## src/rtl/id_stage.sv

```systemverilog
// MIPS instruction-decode stage: 32x32 register file, operand select, I-type funct
// rewrite, load-use bubble insertion. Optional macro WB_BYPASS_EN forwards writeback to reads.
module id_stage (
  input  logic        clk,
  input  logic        rst_n,
  input  logic        in_valid,
  output logic        in_ready,
  input  logic [31:0] in_ins,
  output logic        out_valid,
  input  logic        out_ready,
  output logic [31:0] op1,
  output logic [31:0] op2,
  output logic [31:0] ins,
  output logic [4:0]  dest,
  output logic        reg_write,
  output logic        mem_read,
  output logic        mem_write,
  input  logic        wb_we,
  input  logic [4:0]  wb_addr,
  input  logic [31:0] wb_data
);

  localparam logic [5:0] OP_RTYPE = 6'b000000;
  localparam logic [5:0] OP_ADDI  = 6'b001000;
  localparam logic [5:0] OP_ADDIU = 6'b001001;
  localparam logic [5:0] OP_ANDI  = 6'b001100;
  localparam logic [5:0] OP_ORI   = 6'b001101;
  localparam logic [5:0] OP_LW    = 6'b100011;
  localparam logic [5:0] OP_SW    = 6'b101011;

  localparam logic [5:0] FN_ADD  = 6'b100000;
  localparam logic [5:0] FN_ADDU = 6'b100001;
  localparam logic [5:0] FN_AND  = 6'b100100;
  localparam logic [5:0] FN_OR   = 6'b100101;
  localparam logic [5:0] FN_JR   = 6'b001000;

  logic [31:0] regs_q [32];
  logic [31:0] regs_d [32];

  logic        out_valid_q, out_valid_d;
  logic [31:0] op1_q, op1_d;
  logic [31:0] op2_q, op2_d;
  logic [31:0] ins_q, ins_d;
  logic [4:0]  dest_q, dest_d;
  logic        reg_write_q, reg_write_d;
  logic        mem_read_q, mem_read_d;
  logic        mem_write_q, mem_write_d;

  logic [5:0]  opcode;
  logic [4:0]  rs, rt, rd;
  logic [5:0]  funct;
  logic [15:0] imm;
  logic [31:0] imm_sext, imm_zext;
  logic        rt_src;
  logic [31:0] rs_val, rt_val;

  logic [31:0] dec_op1, dec_op2, dec_ins;
  logic [4:0]  dec_dest;
  logic        dec_rw, dec_mr, dec_mw;

  logic        hazard, wb_stall, accept;

  assign opcode   = in_ins[31:26];
  assign rs       = in_ins[25:21];
  assign rt       = in_ins[20:16];
  assign rd       = in_ins[15:11];
  assign funct    = in_ins[5:0];
  assign imm      = in_ins[15:0];
  assign imm_sext = {{16{imm[15]}}, imm};
  assign imm_zext = {16'h0000, imm};
  assign rt_src   = (opcode == OP_RTYPE) || (opcode == OP_SW);

  // Register reads; with bypass the in-flight writeback wins over the array.
  always_comb begin
    rs_val = (rs == 5'd0) ? 32'h0 : regs_q[rs];
    rt_val = (rt == 5'd0) ? 32'h0 : regs_q[rt];
`ifdef WB_BYPASS_EN
    if (wb_we && (wb_addr != 5'd0) && (wb_addr == rs)) rs_val = wb_data;
    if (wb_we && (wb_addr != 5'd0) && (wb_addr == rt)) rt_val = wb_data;
`endif
  end

  always_comb begin
    dec_op1  = 32'h0;
    dec_op2  = 32'h0;
    dec_ins  = 32'h0;
    dec_dest = 5'd0;
    dec_rw   = 1'b0;
    dec_mr   = 1'b0;
    dec_mw   = 1'b0;
    unique case (opcode)
      OP_RTYPE: begin
        dec_op1 = rs_val;
        dec_op2 = rt_val;
        dec_ins = in_ins;
        if ((in_ins != 32'h0) && (funct != FN_JR)) begin
          dec_dest = rd;
          dec_rw   = 1'b1;
        end
      end
      OP_ADDI: begin
        dec_op1  = rs_val;
        dec_op2  = imm_sext;
        dec_ins  = {in_ins[31:6], FN_ADD};
        dec_dest = rt;
        dec_rw   = 1'b1;
      end
      OP_ADDIU: begin
        dec_op1  = rs_val;
        dec_op2  = imm_sext;
        dec_ins  = {in_ins[31:6], FN_ADDU};
        dec_dest = rt;
        dec_rw   = 1'b1;
      end
      OP_ANDI: begin
        dec_op1  = rs_val;
        dec_op2  = imm_zext;
        dec_ins  = {in_ins[31:6], FN_AND};
        dec_dest = rt;
        dec_rw   = 1'b1;
      end
      OP_ORI: begin
        dec_op1  = rs_val;
        dec_op2  = imm_zext;
        dec_ins  = {in_ins[31:6], FN_OR};
        dec_dest = rt;
        dec_rw   = 1'b1;
      end
      OP_LW: begin
        dec_op1  = rs_val;
        dec_op2  = imm_sext;
        dec_ins  = {in_ins[31:6], FN_ADDU};
        dec_dest = rt;
        dec_rw   = 1'b1;
        dec_mr   = 1'b1;
      end
      OP_SW: begin
        dec_op1 = rs_val;
        dec_op2 = imm_sext;
        dec_ins = {in_ins[31:6], FN_ADDU};
        dec_mw  = 1'b1;
      end
      default: ;
    endcase
  end

  // A load in ID/EX cannot feed the instruction right behind it; hold it one cycle.
  always_comb begin
    hazard = out_valid_q && mem_read_q && (dest_q != 5'd0) &&
             ((dest_q == rs) || (rt_src && (dest_q == rt)));
`ifdef WB_BYPASS_EN
    wb_stall = 1'b0;
`else
    wb_stall = wb_we && (wb_addr != 5'd0) &&
               ((wb_addr == rs) || (rt_src && (wb_addr == rt)));
`endif
  end

  assign in_ready = (!out_valid_q || out_ready) && !hazard && !wb_stall;
  assign accept   = in_valid && in_ready;

  always_comb begin
    out_valid_d = out_valid_q;
    op1_d       = op1_q;
    op2_d       = op2_q;
    ins_d       = ins_q;
    dest_d      = dest_q;
    reg_write_d = reg_write_q;
    mem_read_d  = mem_read_q;
    mem_write_d = mem_write_q;
    if (accept) begin
      out_valid_d = 1'b1;
      op1_d       = dec_op1;
      op2_d       = dec_op2;
      ins_d       = dec_ins;
      dest_d      = dec_dest;
      reg_write_d = dec_rw;
      mem_read_d  = dec_mr;
      mem_write_d = dec_mw;
    end else if (out_ready) begin
      out_valid_d = 1'b0;
      op1_d       = 32'h0;
      op2_d       = 32'h0;
      ins_d       = 32'h0;
      dest_d      = 5'd0;
      reg_write_d = 1'b0;
      mem_read_d  = 1'b0;
      mem_write_d = 1'b0;
    end
  end

  always_comb begin
    regs_d = regs_q;
    if (wb_we && (wb_addr != 5'd0)) regs_d[wb_addr] = wb_data;
    regs_d[0] = 32'h0;
  end

  always_ff @(posedge clk or negedge rst_n) begin
    if (!rst_n) begin
      out_valid_q <= 1'b0;
      op1_q       <= 32'h0;
      op2_q       <= 32'h0;
      ins_q       <= 32'h0;
      dest_q      <= 5'd0;
      reg_write_q <= 1'b0;
      mem_read_q  <= 1'b0;
      mem_write_q <= 1'b0;
      for (int i = 0; i < 32; i++) regs_q[i] <= 32'h0;
    end else begin
      out_valid_q <= out_valid_d;
      op1_q       <= op1_d;
      op2_q       <= op2_d;
      ins_q       <= ins_d;
      dest_q      <= dest_d;
      reg_write_q <= reg_write_d;
      mem_read_q  <= mem_read_d;
      mem_write_q <= mem_write_d;
      for (int i = 0; i < 32; i++) regs_q[i] <= regs_d[i];
    end
  end

  assign out_valid = out_valid_q;
  assign op1       = op1_q;
  assign op2       = op2_q;
  assign ins       = ins_q;
  assign dest      = dest_q;
  assign reg_write = reg_write_q;
  assign mem_read  = mem_read_q;
  assign mem_write = mem_write_q;

endmodule

```

## config.mk

```make
export PLATFORM = asap7
export DESIGN_NAME = id_stage
export DESIGN_NICKNAME = d
export VERILOG_FILES = /design/src/rtl/id_stage.sv
export SDC_FILE = /design/constraint.sdc
export NUM_CORES = 2
export LEC_CHECK = 0
export BUFFER_PORTS_ARGS = -buffer_cell BUFx2_ASAP7_75t_R
export CAP_MARGIN = 25
export CORE_MARGIN = 0.5
export CORE_UTILIZATION = 50
export CORNER = TC
export CTS_CLUSTER_DIAMETER = 15
export CTS_CLUSTER_SIZE = 25
export DETAILED_ROUTE_END_ITERATION = 8
export PLACE_DENSITY = 0.66
export SYNTH_ARGS = -nofsm -noshare
export SYNTH_HDL_FRONTEND = slang
export SYNTH_SLANG_ARGS = --single-unit
```

## constraint.sdc

```tcl
# times in ps, capacitances in fF
create_clock -name clk -period 780 [get_ports clk]
set_clock_uncertainty 5 [all_clocks]
set_input_delay 117 -clock clk [delete_from_list [all_inputs] [get_ports clk]]
set_output_delay 117 -clock clk [all_outputs]
set_load 10 [all_outputs]
```

==> results.py <==
metrics = {
    "global_route": {
        "grt_max_degree": 189,
        "grt.total_usage_pct": 16.9,
        "grt_first_pass_wirelength_um": 42300,
        "grt_pass1_vias": 65443,
        "overflow": 0,
    },
    "die": {
        "io_pins": 180,
        "die_y_um": 45.6,
        "coreArea_mm2": 0.00197,
        "rows": 164,
        "dieArea_mm2": 0.00208,
        "start_util_pct": 50.4,
        "die_x_um": 45.6,
    },
    "clock_tree": {
        "clk_pin_slew_worst_paths_ps": 17,
        "clk_path_buf_depth": 3,
        "htree_levels": 2,
        "cts_sinks": 1095,
        "holdBufCountCts": 0,
        "clk_latency_ps": 100,
        "cts_tree": "built",
        "post_cts_resized": 0,
        "cts-buffers-inserted": 50,
        "cts_setup_buffers": 0,
        "cts_root_buffer": "BUFx16f",
    },
    "cells_and_area": {
        "fill_cells": 10436,
        "area_growth_pct": 5.44,
        "diodes": 0,
        "multi_input_area_um2": 488,
        "nets": 8443,
        "final_util_pct": 53.1,
        "drive_above_1_share_pct": 18.0,
        "seq_area_um2": 415,
    },
    "worst_setup_path": {
        "cp-end-kind": "flop",
        "path_class": "input pin to flop",
        "worst-path-max-fanout": 188,
        "crit_required_ps": 857,
        "cp.arrival_ps": 629,
        "cp-start-kind": "input pin",
    },
    "drt": {
        "route.m4.wl_um": 4480,
        "viasPerCell": 8.90,
        "first_pass_iters": 7,
        "drtAntennaViolNets": 0,
        "num_vias": 78151,
        "drt_first_iter_violations": 2439,
        "wl_per_cell_um": 3.42,
        "top_layer": "M7",
        "drcViolationCount": 0,
        "wl_m3_um": 15000,
        "wirelength_um": 30000,
        "wl_m2_um": 9750,
    },
    "outcome": {
        "violations": "max-slew violations",
        "status": "finished with violations",
    },
    "placement": {
        "pre_cts_ws_ps": 206,
        "gp_congestion": 0.575,
        "io_buffer_count": 178,
        "dpl.hpwl_um": 17000,
    },
    "power_and_ir_drop": {
        "p_per_area_mw_per_mm2": 5000,
        "p_leak_uw": 0.661,
        "ir_worst_vdd_v": 0.00235,
    },
    "logic_synthesis": {
        "synth_area_um2": 993,
        "synth-async-reset-ratio_pct": 100,
        "yosysSeqAreaShare_pct": 41.8,
        "yosysWarnings": 1,
        "ys.flop_type": "DFFASRHQNx1",
        "synth_cells": 7697,
        "synth_seq_cells": 1095,
        "synth_cell_types": 37,
        "syn_area_per_cell_um2": 0.129,
    },
    "timing": {
        "finalWorstSetupSlack_ps": 228,
        "rsz0062_at_grt": "no",
        "fin_crit_ps": 552,
        "setup_tns_ps": 0,
        "setup_viol": 0,
        "tightest_slew_ps": 419,
        "relSlewSlack_pct": -31.1,
        "clock.fmax_mhz": 1810,
        "maxSlewViolCount": 292,
        "finalHoldViolCount": 0,
        "hold_slack_ps": 28.2,
        "min_period_over_period_pct": 70.8,
    },
    "run": {
        "cap_violations": 0,
    },
    "hold_path": {
        "worstHoldPathType": "input pin to async pin",
    },
}
-- worst max-delay path, stage by stage --
cell	delay (ps)
BUFx8	28
BUFx24	57
OA211x2	133
OR3x1	33
OA211x2	39
OA21x2	26
OA21x2	24
AO21x1	22
-- worst paths after layout --
path	startpoint	endpoint	slack [ps]	cells past startpoint
max reg2reg	dest[2]	op1[26]	364	7
max in group asynchronous	rst_n	regs_q[647]	493	2
min	rst_n	regs_q[117]	28	1
min in group clk	in_ins[7]	ins[7]	50	3
min reg2reg	mem_read	mem_read	62	2
max	in_ins[21]	op1[25]	228	8
-- registers in the layout, summed over array words and instances, names as in the netlist, 5 cells and up --
signal	flops
dest	5
regs_q	992
op1	32
ins	30
op2	32
-- cell usage in the layout (no fill, tap or decap), drive strengths merged, types with 2 or more instances in the layout --
cell type | netlist | layout
AND2 | 31 | 31
TIEHI | 1 | 1095
AO21 | 1253 | 1253
BUF | 777 | 355
OR4 | 27 | 27
OA21 | 137 | 137
AND5 | 7 | 7
OAI21 | 31 | 31
AO22 | 7 | 7
XNOR2 | 10 | 10
NOR2 | 1060 | 1060
AND3 | 179 | 179
AND4 | 5 | 5
AOI21 | 24 | 24
AO31 | 2 | 2
XOR2 | 10 | 10
INV | 678 | 680
NAND2 | 932 | 932
DFFASRHQN | 1095 | 1095
AO32 | 31 | 31
OR5 | 3 | 3
OA211 | 937 | 937
AO33 | 3 | 3
OR3 | 404 | 404
AO221 | 41 | 41
OR2 | 8 | 8
-- power breakdown --
| part | internal, uW | switching [uW] | leakage, uW | total (uW) |
|---|---|---|---|---|
| combinational | 866 | 776 | 0.425 | 1640 |
| sequential | 1990 | 389 | 0.199 | 2380 |
| clock | 644 | 569 | 0.0365 | 1210 |
| total | 3500 | 1730 | 0.661 | 5230 |
-- synthesized netlist by cell type, types with 3 or more instances --
cell type / instances / area share (%)
AOI21x1: 24 / 0.28
AND3x1: 179 / 1.6
AO21x1: 1253 / 11
INVx1: 677 / 3.0
BUFx3: 86 / 0.76
AO221x1: 40 / 0.59
BUFx12f: 3 / 0.079
OR4x1: 27 / 0.28
NOR2x1: 1060 / 9.3
BUFx4f: 19 / 0.22
OAI21x1: 31 / 0.36
DFFASRHQNx1: 1095 / 42
AND2x2: 31 / 0.27
AO22x1: 7 / 0.093
OR3x1: 404 / 3.6
AND4x1: 5 / 0.051
AND5x1: 7 / 0.082
OR2x2: 8 / 0.071
OA211x2: 937 / 11
AO33x2: 3 / 0.044
OA21x2: 137 / 1.4
BUFx2: 658 / 4.8
XNOR2x2: 10 / 0.16
OR5x1: 3 / 0.035
NAND2x1: 932 / 8.2
XOR2x2: 9 / 0.15
AO32x1: 31 / 0.36
BUFx6f: 11 / 0.16
-- cell type report --
type | instances | area share (%)
clock buffer | 52 | 2.10
clock inverter | 3 | 0.0627
inverter | 678 | 2.86
multi-input combinational | 5145 | 46.6
sequential | 1095 | 39.7
tap | 411 | 1.15
tie | 1096 | 4.58
timing repair buffer | 303 | 3.00
-- metal layers --
layer / global-route usage (%) / up-vias
M7: 0.0134 / -
M6: 0 / 4
M5: 2.74 / 14
M4: 3.96 / 541
M3: 35.8 / 7113
M2: 40.0 / 44349
M1: - / 26130
-- metrics by stage --
stage,total power (uW),cell area (um2),instances
6_report,5230,1050,8783
3_3_place_gp,3990,1020,8723
5_1_grt,5360,1050,8783
2_1_floorplan,3800,1040,8791
4_1_cts,5200,1040,8778
3_5_place_dp,4010,1020,8723
-- kinds of logic (layout without fill, tap and decap cells) --
family / count (synthesis) / count (layout) / share of synthesized area (%)
xor+xnor: 20 / 20 / 0.325
flops: 1095 / 1095 / 41.8
simple gates: 2656 / 2656 / 23.5
compound gates: 2469 / 2469 / 25.3
buf+inv: 1455 / 1036 / 9.04
other cells: 2 / 1096 / 0.00881
(Power assumes the default switching activity.)
